[config.mk]
export PLATFORM = ihp-sg13g2
export DESIGN_NAME = mc_controller
export DESIGN_NICKNAME = d
export VERILOG_FILES = /design/src/rtl/mc_ctrl_pkg.sv /design/src/rtl/mc_alu_decoder.sv /design/src/rtl/mc_controller.sv
export SDC_FILE = /design/constraint.sdc
export NUM_CORES = 1
export LEC_CHECK = 0
export BUFFER_PORTS_ARGS = -buffer_cell sg13g2_buf_4
export CAP_MARGIN = 20
export CORE_AREA = 25 25 88 91
export CTS_CLUSTER_DIAMETER = 80
export CTS_CLUSTER_SIZE = 8
export DETAILED_ROUTE_END_ITERATION = 10
export DIE_AREA = 0 0 113 116
export PLACE_DENSITY = 0.59
export SLEW_MARGIN = 20
export SYNTH_ARGS = -nofsm -noshare
export SYNTH_HDL_FRONTEND = slang
export SYNTH_HIERARCHICAL = 1
export SYNTH_SLANG_ARGS = --single-unit
export TNS_END_PERCENT = 5
[constraint.sdc]
create_clock -name clk -period 0.9 [get_ports clk]
set_input_delay 0 -clock clk [delete_from_list [all_inputs] [get_ports clk]]
set_output_delay 0 -clock clk [all_outputs]
set_load 0.01 [all_outputs]
[src/rtl/mc_ctrl_pkg.sv]
// Shared types and encodings for the multicycle RISC-V main controller.
// States, ALU operation codes, opcodes and datapath mux encodings live here.
package mc_ctrl_pkg;

    typedef enum logic [3:0] {
        FETCH,
        DECODE,
        MEMADR,
        MEMREAD,
        MEMWB,
        MEMWRITE,
        EXECUTER,
        EXECUTEI,
        ALUWB,
        BRANCH,
        JAL,
        LUI,
        ILLEGAL
    } state_t;

    typedef enum logic [1:0] {
        ALUOP_ADD,
        ALUOP_FUNCT,
        ALUOP_BRANCH
    } aluop_t;

    localparam logic [3:0] ALU_ADD  = 4'b0000;
    localparam logic [3:0] ALU_SUB  = 4'b0001;
    localparam logic [3:0] ALU_AND  = 4'b0010;
    localparam logic [3:0] ALU_OR   = 4'b0011;
    localparam logic [3:0] ALU_SLL  = 4'b0100;
    localparam logic [3:0] ALU_SLT  = 4'b0101;
    localparam logic [3:0] ALU_XOR  = 4'b0110;
    localparam logic [3:0] ALU_SRL  = 4'b0111;
    localparam logic [3:0] ALU_SLTU = 4'b1000;
    localparam logic [3:0] ALU_SRA  = 4'b1111;

    localparam logic [6:0] OP_LOAD   = 7'b0000011;
    localparam logic [6:0] OP_STORE  = 7'b0100011;
    localparam logic [6:0] OP_RTYPE  = 7'b0110011;
    localparam logic [6:0] OP_ITYPE  = 7'b0010011;
    localparam logic [6:0] OP_BRANCH = 7'b1100011;
    localparam logic [6:0] OP_JAL    = 7'b1101111;
    localparam logic [6:0] OP_LUI    = 7'b0110111;

    localparam logic [2:0] IMM_I = 3'b000;
    localparam logic [2:0] IMM_S = 3'b001;
    localparam logic [2:0] IMM_B = 3'b010;
    localparam logic [2:0] IMM_J = 3'b011;
    localparam logic [2:0] IMM_U = 3'b100;

    localparam logic [1:0] RES_ALUOUT    = 2'b00;
    localparam logic [1:0] RES_DATA      = 2'b01;
    localparam logic [1:0] RES_ALURESULT = 2'b10;

    localparam logic [1:0] SRCA_PC    = 2'b00;
    localparam logic [1:0] SRCA_OLDPC = 2'b01;
    localparam logic [1:0] SRCA_RS1   = 2'b10;
    localparam logic [1:0] SRCA_ZERO  = 2'b11;

    localparam logic [1:0] SRCB_RS2    = 2'b00;
    localparam logic [1:0] SRCB_IMM    = 2'b01;
    localparam logic [1:0] SRCB_FOUR   = 2'b10;

    // Immediate format depends only on the opcode; unknown opcodes fall back to I.
    function automatic logic [2:0] imm_src_of(input logic [6:0] op);
        case (op)
            OP_STORE:  return IMM_S;
            OP_BRANCH: return IMM_B;
            OP_JAL:    return IMM_J;
            OP_LUI:    return IMM_U;
            default:   return IMM_I;
        endcase
    endfunction

endpackage

[src/rtl/mc_alu_decoder.sv]
// ALU decoder: turns the operation class plus funct fields into ALUControl.
// MC_CTRL_EXT_BRANCH_EN adds bne/blt/bge/bltu/bgeu; otherwise only beq is legal.
import mc_ctrl_pkg::*;

module mc_alu_decoder (
    input  logic [2:0] funct3,
    input  logic       funct7b5,
    input  logic       is_r,
    input  aluop_t     alu_op,
    output logic [3:0] alu_control,
    output logic       taken_on_zero,
    output logic       branch_legal
);

    logic [3:0] br_control;
    logic       br_on_zero;
    logic [3:0] funct_control;

    always_comb begin
        br_control   = ALU_SUB;
        br_on_zero   = 1'b1;
        branch_legal = 1'b0;
`ifdef MC_CTRL_EXT_BRANCH_EN
        case (funct3)
            3'b000: begin br_control = ALU_SUB;  br_on_zero = 1'b1; branch_legal = 1'b1; end
            3'b001: begin br_control = ALU_SUB;  br_on_zero = 1'b0; branch_legal = 1'b1; end
            3'b100: begin br_control = ALU_SLT;  br_on_zero = 1'b0; branch_legal = 1'b1; end
            3'b101: begin br_control = ALU_SLT;  br_on_zero = 1'b1; branch_legal = 1'b1; end
            3'b110: begin br_control = ALU_SLTU; br_on_zero = 1'b0; branch_legal = 1'b1; end
            3'b111: begin br_control = ALU_SLTU; br_on_zero = 1'b1; branch_legal = 1'b1; end
            default: ;
        endcase
`else
        branch_legal = (funct3 == 3'b000);
`endif
    end

    // funct7b5 selects sub only for R-type; for shifts it selects sra in both R and I.
    always_comb begin
        case (funct3)
            3'b000:  funct_control = (is_r && funct7b5) ? ALU_SUB : ALU_ADD;
            3'b001:  funct_control = ALU_SLL;
            3'b010:  funct_control = ALU_SLT;
            3'b011:  funct_control = ALU_SLTU;
            3'b100:  funct_control = ALU_XOR;
            3'b101:  funct_control = funct7b5 ? ALU_SRA : ALU_SRL;
            3'b110:  funct_control = ALU_OR;
            default: funct_control = ALU_AND;
        endcase
    end

    always_comb begin
        alu_control   = ALU_ADD;
        taken_on_zero = 1'b1;
        case (alu_op)
            ALUOP_FUNCT:  alu_control = funct_control;
            ALUOP_BRANCH: begin
                alu_control   = br_control;
                taken_on_zero = br_on_zero;
            end
            default:      alu_control = ALU_ADD;
        endcase
    end

endmodule

[src/rtl/mc_controller.sv]
// Multicycle RISC-V main controller: Moore FSM driving datapath muxes and enables.
// Extended branches are enabled by defining MC_CTRL_EXT_BRANCH_EN.
import mc_ctrl_pkg::*;

module mc_controller (
    input  logic       clk,
    input  logic       reset,
    input  logic [6:0] op,
    input  logic [2:0] funct3,
    input  logic       funct7b5,
    input  logic       Zero,
    output logic       PCWrite,
    output logic       AdrSrc,
    output logic       MemWrite,
    output logic       IRWrite,
    output logic       RegWrite,
    output logic [1:0] ResultSrc,
    output logic [1:0] ALUSrcA,
    output logic [1:0] ALUSrcB,
    output logic [2:0] ImmSrc,
    output logic [3:0] ALUControl,
    output logic       IllegalInstr
);

    state_t     state_q, state_d;
    aluop_t     alu_op;
    logic       is_r;
    logic [3:0] dec_alu_control;
    logic       dec_taken_on_zero;
    logic       dec_branch_legal;

    mc_alu_decoder u_alu_decoder (
        .funct3        (funct3),
        .funct7b5      (funct7b5),
        .is_r          (is_r),
        .alu_op        (alu_op),
        .alu_control   (dec_alu_control),
        .taken_on_zero (dec_taken_on_zero),
        .branch_legal  (dec_branch_legal)
    );

    always_ff @(posedge clk) begin
        if (reset) begin
            state_q <= FETCH;
        end else begin
            state_q <= state_d;
        end
    end

    always_comb begin
        state_d = state_q;
        case (state_q)
            FETCH:  state_d = DECODE;
            DECODE: begin
                case (op)
                    OP_LOAD, OP_STORE: state_d = MEMADR;
                    OP_RTYPE:          state_d = EXECUTER;
                    OP_ITYPE:          state_d = EXECUTEI;
                    OP_BRANCH:         state_d = dec_branch_legal ? BRANCH : ILLEGAL;
                    OP_JAL:            state_d = JAL;
                    OP_LUI:            state_d = LUI;
                    default:           state_d = ILLEGAL;
                endcase
            end
            MEMADR:   state_d = (op == OP_STORE) ? MEMWRITE : MEMREAD;
            MEMREAD:  state_d = MEMWB;
            MEMWB:    state_d = FETCH;
            MEMWRITE: state_d = FETCH;
            EXECUTER: state_d = ALUWB;
            EXECUTEI: state_d = ALUWB;
            ALUWB:    state_d = FETCH;
            BRANCH:   state_d = FETCH;
            JAL:      state_d = ALUWB;
            LUI:      state_d = ALUWB;
            ILLEGAL:  state_d = ILLEGAL;
            default:  state_d = FETCH;
        endcase
    end

    // Operation class fed to the ALU decoder, kept apart from the output block.
    always_comb begin
        alu_op = ALUOP_ADD;
        is_r   = (state_q == EXECUTER);
        case (state_q)
            EXECUTER, EXECUTEI: alu_op = ALUOP_FUNCT;
            BRANCH:             alu_op = ALUOP_BRANCH;
            default:            alu_op = ALUOP_ADD;
        endcase
    end

    always_comb begin
        PCWrite      = 1'b0;
        AdrSrc       = 1'b0;
        MemWrite     = 1'b0;
        IRWrite      = 1'b0;
        RegWrite     = 1'b0;
        ResultSrc    = RES_ALUOUT;
        ALUSrcA      = SRCA_PC;
        ALUSrcB      = SRCB_RS2;
        ImmSrc       = IMM_I;
        ALUControl   = ALU_ADD;
        IllegalInstr = 1'b0;
        if (!reset) begin
            ImmSrc     = imm_src_of(op);
            ALUControl = dec_alu_control;
            case (state_q)
                FETCH: begin
                    IRWrite   = 1'b1;
                    PCWrite   = 1'b1;
                    ALUSrcB   = SRCB_FOUR;
                    ResultSrc = RES_ALURESULT;
                end
                DECODE: begin
                    ALUSrcA = SRCA_OLDPC;
                    ALUSrcB = SRCB_IMM;
                end
                MEMADR, EXECUTEI: begin
                    ALUSrcA = SRCA_RS1;
                    ALUSrcB = SRCB_IMM;
                end
                MEMREAD:  AdrSrc = 1'b1;
                MEMWB: begin
                    ResultSrc = RES_DATA;
                    RegWrite  = 1'b1;
                end
                MEMWRITE: begin
                    AdrSrc   = 1'b1;
                    MemWrite = 1'b1;
                end
                EXECUTER: ALUSrcA = SRCA_RS1;
                ALUWB:    RegWrite = 1'b1;
                BRANCH: begin
                    ALUSrcA = SRCA_RS1;
                    PCWrite = dec_taken_on_zero ? Zero : !Zero;
                end
                JAL: begin
                    ALUSrcA = SRCA_OLDPC;
                    ALUSrcB = SRCB_FOUR;
                    PCWrite = 1'b1;
                end
                LUI: begin
                    ALUSrcA = SRCA_ZERO;
                    ALUSrcB = SRCB_IMM;
                end
                ILLEGAL:  IllegalInstr = 1'b1;
                default: ;
            endcase
        end
    end

endmodule

* Word level (Yosys, flattened, before mapping)
Cells that the tools add are included.
Widths: inputs -> output; s select.
** Storage, ports and cells
- Input port bits :: 14
- Output and inout bits :: 19
- Bits in registers :: 4
** Cells by class
- Muxes and demuxes :: 30
- Equal/unequal tests :: 27
- Reduce and logical (&&, ||, !) cells :: 12
** Operators with widths (number)
- $pmux 4 s6 :: 2
- $pmux 4 s7 :: 1
- $eq 7x6->1 const B :: 3
- $eq 4x4->1 const B :: 5
- $eq 4x3->1 const B :: 4
- $eq 7x7->1 const B :: 2
- $mux 1 :: 12
- $pmux 2 s2 :: 3
- $pmux 3 s4 :: 1
- $reduce_or 2->1 :: 6
- $reduce_or 4->1 :: 3
- $eq 3x3->1 const B :: 3
- $mux 3 :: 3
- $eq 4x2->1 const B :: 2
- $mux 4 :: 2
- $pmux 4 s2 :: 1
- $eq 7x2->1 const B :: 1
- $eq 7x5->1 const B :: 1
- $eq 3x2->1 const B :: 2
- $mux 2 :: 3
- $pmux 2 s3 :: 1
- $eq 4x1->1 const B :: 1
- $logic_not 4->1 :: 1
- $eq 3x1->1 const B :: 1
- other kinds (5) :: 5

* Longest topological paths before layout
- Depth after elaboration :: 6
- Mapped depth :: 8

* By module
The synthesis kept the hierarchy.
** Modules (own cells, without submodules)
- mc_controller :: cells an instance 104, area an instance 1143.0 µm², instances 1
- mc_alu_decoder :: cells an instance 19, area an instance 192.3 µm², instances 1

* Worst setup path before layout
Ideal clock, no wire load.
- Path type :: register to output
- From :: register state_q[3]
- To :: output ALUControl[0]
- Data arrival time :: 0.923 ns
- Buffers on the path :: 2
- Stages on the path, launching flop included :: 9
- Slack :: -0.023 ns
- Data required time :: 0.900 ns
- Cell sequence :: dfrbpq_1 -> buf_8 -> buf_1 -> nand2b_1 -> nor2_1 -> nand2b_1 -> a21o_1 -> nand3_1 -> nor2b_1
** On the way
- Cells in the longest elaborated chain, start to end :: 6
- Elaborated cells between the ends (all ways) :: 12
- Those cells by class :: eq/ne (5); mux (5); reduce/logical (2)
** RTL lines
- start: declaration :: line mc_controller.sv:25 : state_t state_q, state_d;
- start signal: assignment :: line mc_controller.sv:46 : state_q <= state_d;
- $eq 4x3->1 :: line mc_controller.sv:84 : case (state_q)
- $reduce_or 2->1 :: line mc_controller.sv:84
- $pmux 2 s2 * :: line mc_controller.sv:84
- net alu_op[1] :: line mc_controller.sv:26 : aluop_t alu_op;
- $eq 2x2->1 / $eq 2x1->1 (equally long branches) :: line mc_alu_decoder.sv:55 : case (alu_op)
- $pmux 4 s2 * :: line mc_alu_decoder.sv:55
- net dec_alu_control[0] :: line mc_controller.sv:28 : logic [3:0] dec_alu_control;
- $mux 4 * :: line mc_controller.sv:103 : if (!reset) begin
- end: declaration :: line mc_controller.sv:21 : output logic [3:0] ALUControl,
The timed path passes the listed nets; every way through them passes the cells marked *.

* Worst setup path after layout
- From :: register state_q[2]
- To :: output ALUControl[3]
The elaborated chain is that of the path after synthesis.

==> Flow_metrics.wiki <==
{| class="wikitable"
! Metric !! Value
|-
| Peak clock frequency supported by timing || 943.4 MHz
|-
| Sinks on the clock net || 4
|-
| Die Area || 0.01311 mm^2
|-
| Number of nets with antenna violations after detailed routing || 0
|-
| Worst-path cell with the longest stage delay || sg13g2_dfrbpq_2
|-
| # hold bufs at CTS || 0
|-
| Core outline area || 0.004010 mm^2
|-
| Via Count || 1020
|-
| Peak supply drop || 6.957 mV
|-
| Final-layout fill cell count || 262
|-
| Final non-filler cell area || 0.002206 mm^2
|-
| Commonest cells after routing, fill and taps aside || 35 x sg13g2_buf_4, 28 x sg13g2_buf_1, 10 x sg13g2_nand2b_1
|-
| Yosys warnings || 4
|-
| Final worst-path cycle share || 117.8%
|-
| Initial standard-cell utilization of the core || 33.30%
|-
| Startpoint Class || flip-flop
|-
| Worst-Skew Late Latency || 140 ps
|-
| Overall die height || 116 um
|-
| Place WS || -77.10 ps
|-
| Leading post-synthesis cells by cell area || sg13g2_dfrbpq_1 15%, sg13g2_nand2b_1 7.5%, sg13g2_nor3_1 7.5%
|-
| Area after DPL || 0.002039 mm^2
|-
| Register clock-pin slew on the reported worst setup and hold paths || 40 ps
|-
| Worst-path maximum fanout || 3
|-
| Wire length of the first global-routing pass || 6.264 mm
|-
| Leakage || 124.3 nW
|-
| Time the worst path needs with I/O delays and setup || 1060 ps
|-
| PwrDens || 483.4 mW/mm^2
|-
| Metal2 wire length || 2.299 mm
|-
| Most common library cell in the layout ignoring fill and taps || sg13g2_buf_4
|-
| Maximum Capacitance Violations || 0
|-
| First-iteration detailed-routing DRC count || 98
|-
| Number of I/O pins || 33
|-
| Largest registers || state_q (4)
|-
| Failing checks || setup timing
|-
| Cells after synthesis || 123
|-
| Wirelength, routed || 4.208 mm
|-
| Number of tap cells inserted || 0
|-
| Drt pass-1 iters || 4
|-
| Final setup fails || 12
|-
| Number of clock buffers inserted by TritonCTS || 3
|-
| Final hold violation count || 0
|-
| Worst setup slack after layout || -160.0 ps
|-
| Number of pins exceeding their max-slew limit in the final report || 0
|-
| Max-fanout violation count || 0
|-
| Netlist Area Pre-Place || 0.001335 mm^2
|-
| Clk buf depth || 2
|-
| Buffers added on ports || 32
|-
| Via-per-instance ratio || 5.313
|-
| Fin Clk Skew || 6.596 ps
|-
| Bufs and invs on worst path || 3
|-
| Total of flip-flops plus latches after synthesis || 4
|-
| Final standard cell count with taps included and fillers excluded || 192
|-
| Worst hold path class || input pin to output pin
|-
| Most flops, register || state_q
|-
| Family of cells with the greatest summed delay on the critical path || simple AND/OR/NAND/NOR gates
|-
| CP Data Required Time || 900 ps
|-
| Overflow left after global routing || 0
|-
| Final estimated routing congestion in global placement || 0.5083
|-
| Headroom to the max-slew limit || 93.55%
|-
| Flip-flop count of the largest register after layout || 4
|-
| Mean instance size in the synthesized netlist || 10.86 um^2
|-
| TritonCTS clock tree || built
|-
| Clock H-tree levels || 1
|-
| Antenna cells || 0
|-
| Count of different cell masters after synthesis || 31
|-
| Row count || 17
|-
| RSZ-0062 raised after global routing || yes
|-
| Fraction of layout instances using a drive strength above 1 || 35.42%
|-
| Post-DP HPWL || 3.338 mm
|-
| Worst Max-Slew Pin Slew || 161.7 ps
|-
| Number of global-route vias before repair || 1015
|-
| Stage delay of the slowest cell on the critical path || 200 ps
|-
| Die Width || 113 um
|-
| Category of the most critical setup path || flip-flop to output pin
|-
| Clock tree root buffer cell || sg13g2_buf_2
|-
| Largest area contributor in the synthesized netlist || sg13g2_dfrbpq_1
|-
| Metal4 routed WL || 89 um
|-
| Largest net degree at the start of global routing || 9
|-
| Arrival time at the worst endpoint || 1060 ps
|-
| Global router's overall resource usage || 4.243%
|-
| CP Capture Type || output pin
|-
| DRC Markers || 0
|-
| Fraction of post-synthesis cell area in the top cell type by area || 14.67%
|-
| Final net count || 208
|-
| Wirelength per Cell || 21.92 um
|-
| Area Overhead vs Synth || 65.22%
|-
| Instance count after placement with tap cells included || 186
|-
| Antenna violations before repair || 0
|-
| Result of the run || complete, but fails checks
|-
| Metal3 routed WL || 1.819 mm
|-
| Ordered list of cells on the worst path || buf_2 -> nand2b_1 -> nor2_2 -> buf_1 -> nor2b_2 -> nand2_1 -> a21oi_1 -> nor2b_1 -> buf_4
|-
| Sequential cell area fraction in the yosys report || 14.67%
|-
| Total design power || 1.067 mW
|}
[final timing paths]
kind	start	end	slack, ps	depth (start not counted)
worst max-delay path	state_q[2]$_SDFF_PP0_	ALUControl[3]	-160	9
worst min-delay path	reset	ALUSrcA[1]	190	3
worst max register to register	state_q[2]$_SDFF_PP0_	state_q[2]$_SDFF_PP0_	-130	7
worst min register to register	state_q[0]$_SDFF_PP0_	state_q[0]$_SDFF_PP0_	420	2
[stage by stage]
step	util [%]	hold slack, ps	setup TNS, ps
after global routing	55.02	195.8	-2531
final	55.02	189.0	-1138
after floorplan	-	39.30	-5.807
after global placement	50.86	192.9	-188.3
after detailed placement	50.86	189.8	-223.9
after CTS	52.81	186.7	-1075
[tightest hold or removal path: stages]
cell	delay (ps)
sg13g2_buf_4	80
sg13g2_nor2b_1	40
sg13g2_buf_4	70
[layout make-up]
cell class | instances | area [um^2] | area share [%]
Multi-Input combinational cell | 106 | 1094 | 49.59
Timing Repair Buffer | 71 | 827.4 | 37.50
Clock buffer | 3 | 27.22 | 1.234
Inverter | 3 | 18.14 | 0.8224
Sequential cell | 4 | 203.2 | 9.211
Tie cell | 5 | 36.29 | 1.645
[cells by family (layout without fill, tap and decap cells)]
family | after synthesis | count (layout) | share of synthesized area (%)
simple gates | 82 | 82 | 57.07
compound gates | 19 | 19 | 14.67
buf+inv | 11 | 77 | 6.794
other cells | 2 | 5 | 1.087
xor+xnor | 4 | 4 | 4.348
flops | 4 | 4 | 14.67
mux | 1 | 1 | 1.359
[metal layers]
metal	share of wire, %	global-route usage (%)	vias up
Metal1	-	-	553
Metal2	55	11.15	445
Metal3	43	6.299	22
Metal4	2.1	0	0
Metal5	0	0	-
[synth_stat cells, drive strengths merged]
cell type and number:
o21ai 5, nand2b 11, or3 3, nand3b 3
nor2 14, nand4 1, nand3 6, xnor2 2
mux2 1, buf 8, xor2 2, inv 3
dfrbpq 4, a22oi 1, or4 1, nand2 9
a21oi 8, nor2b 10, or2 6, nor3 12
and2 4, nor4 2, a221oi 2, tiehi 2
a21o 3
[power breakdown]
part / switching (mW) / internal (mW)
Sequential: 0.0180 / 0.286
Combinational: 0.303 / 0.344
Clock: 0.0506 / 0.0651
[repair_timing]
item,CTS,global route
setup buffers,2,1
endpoints found under the setup margin,17,18
gates resized for setup,13,14
pin swaps,5,7
Note: power is estimated with default switching activity, not from simulation.
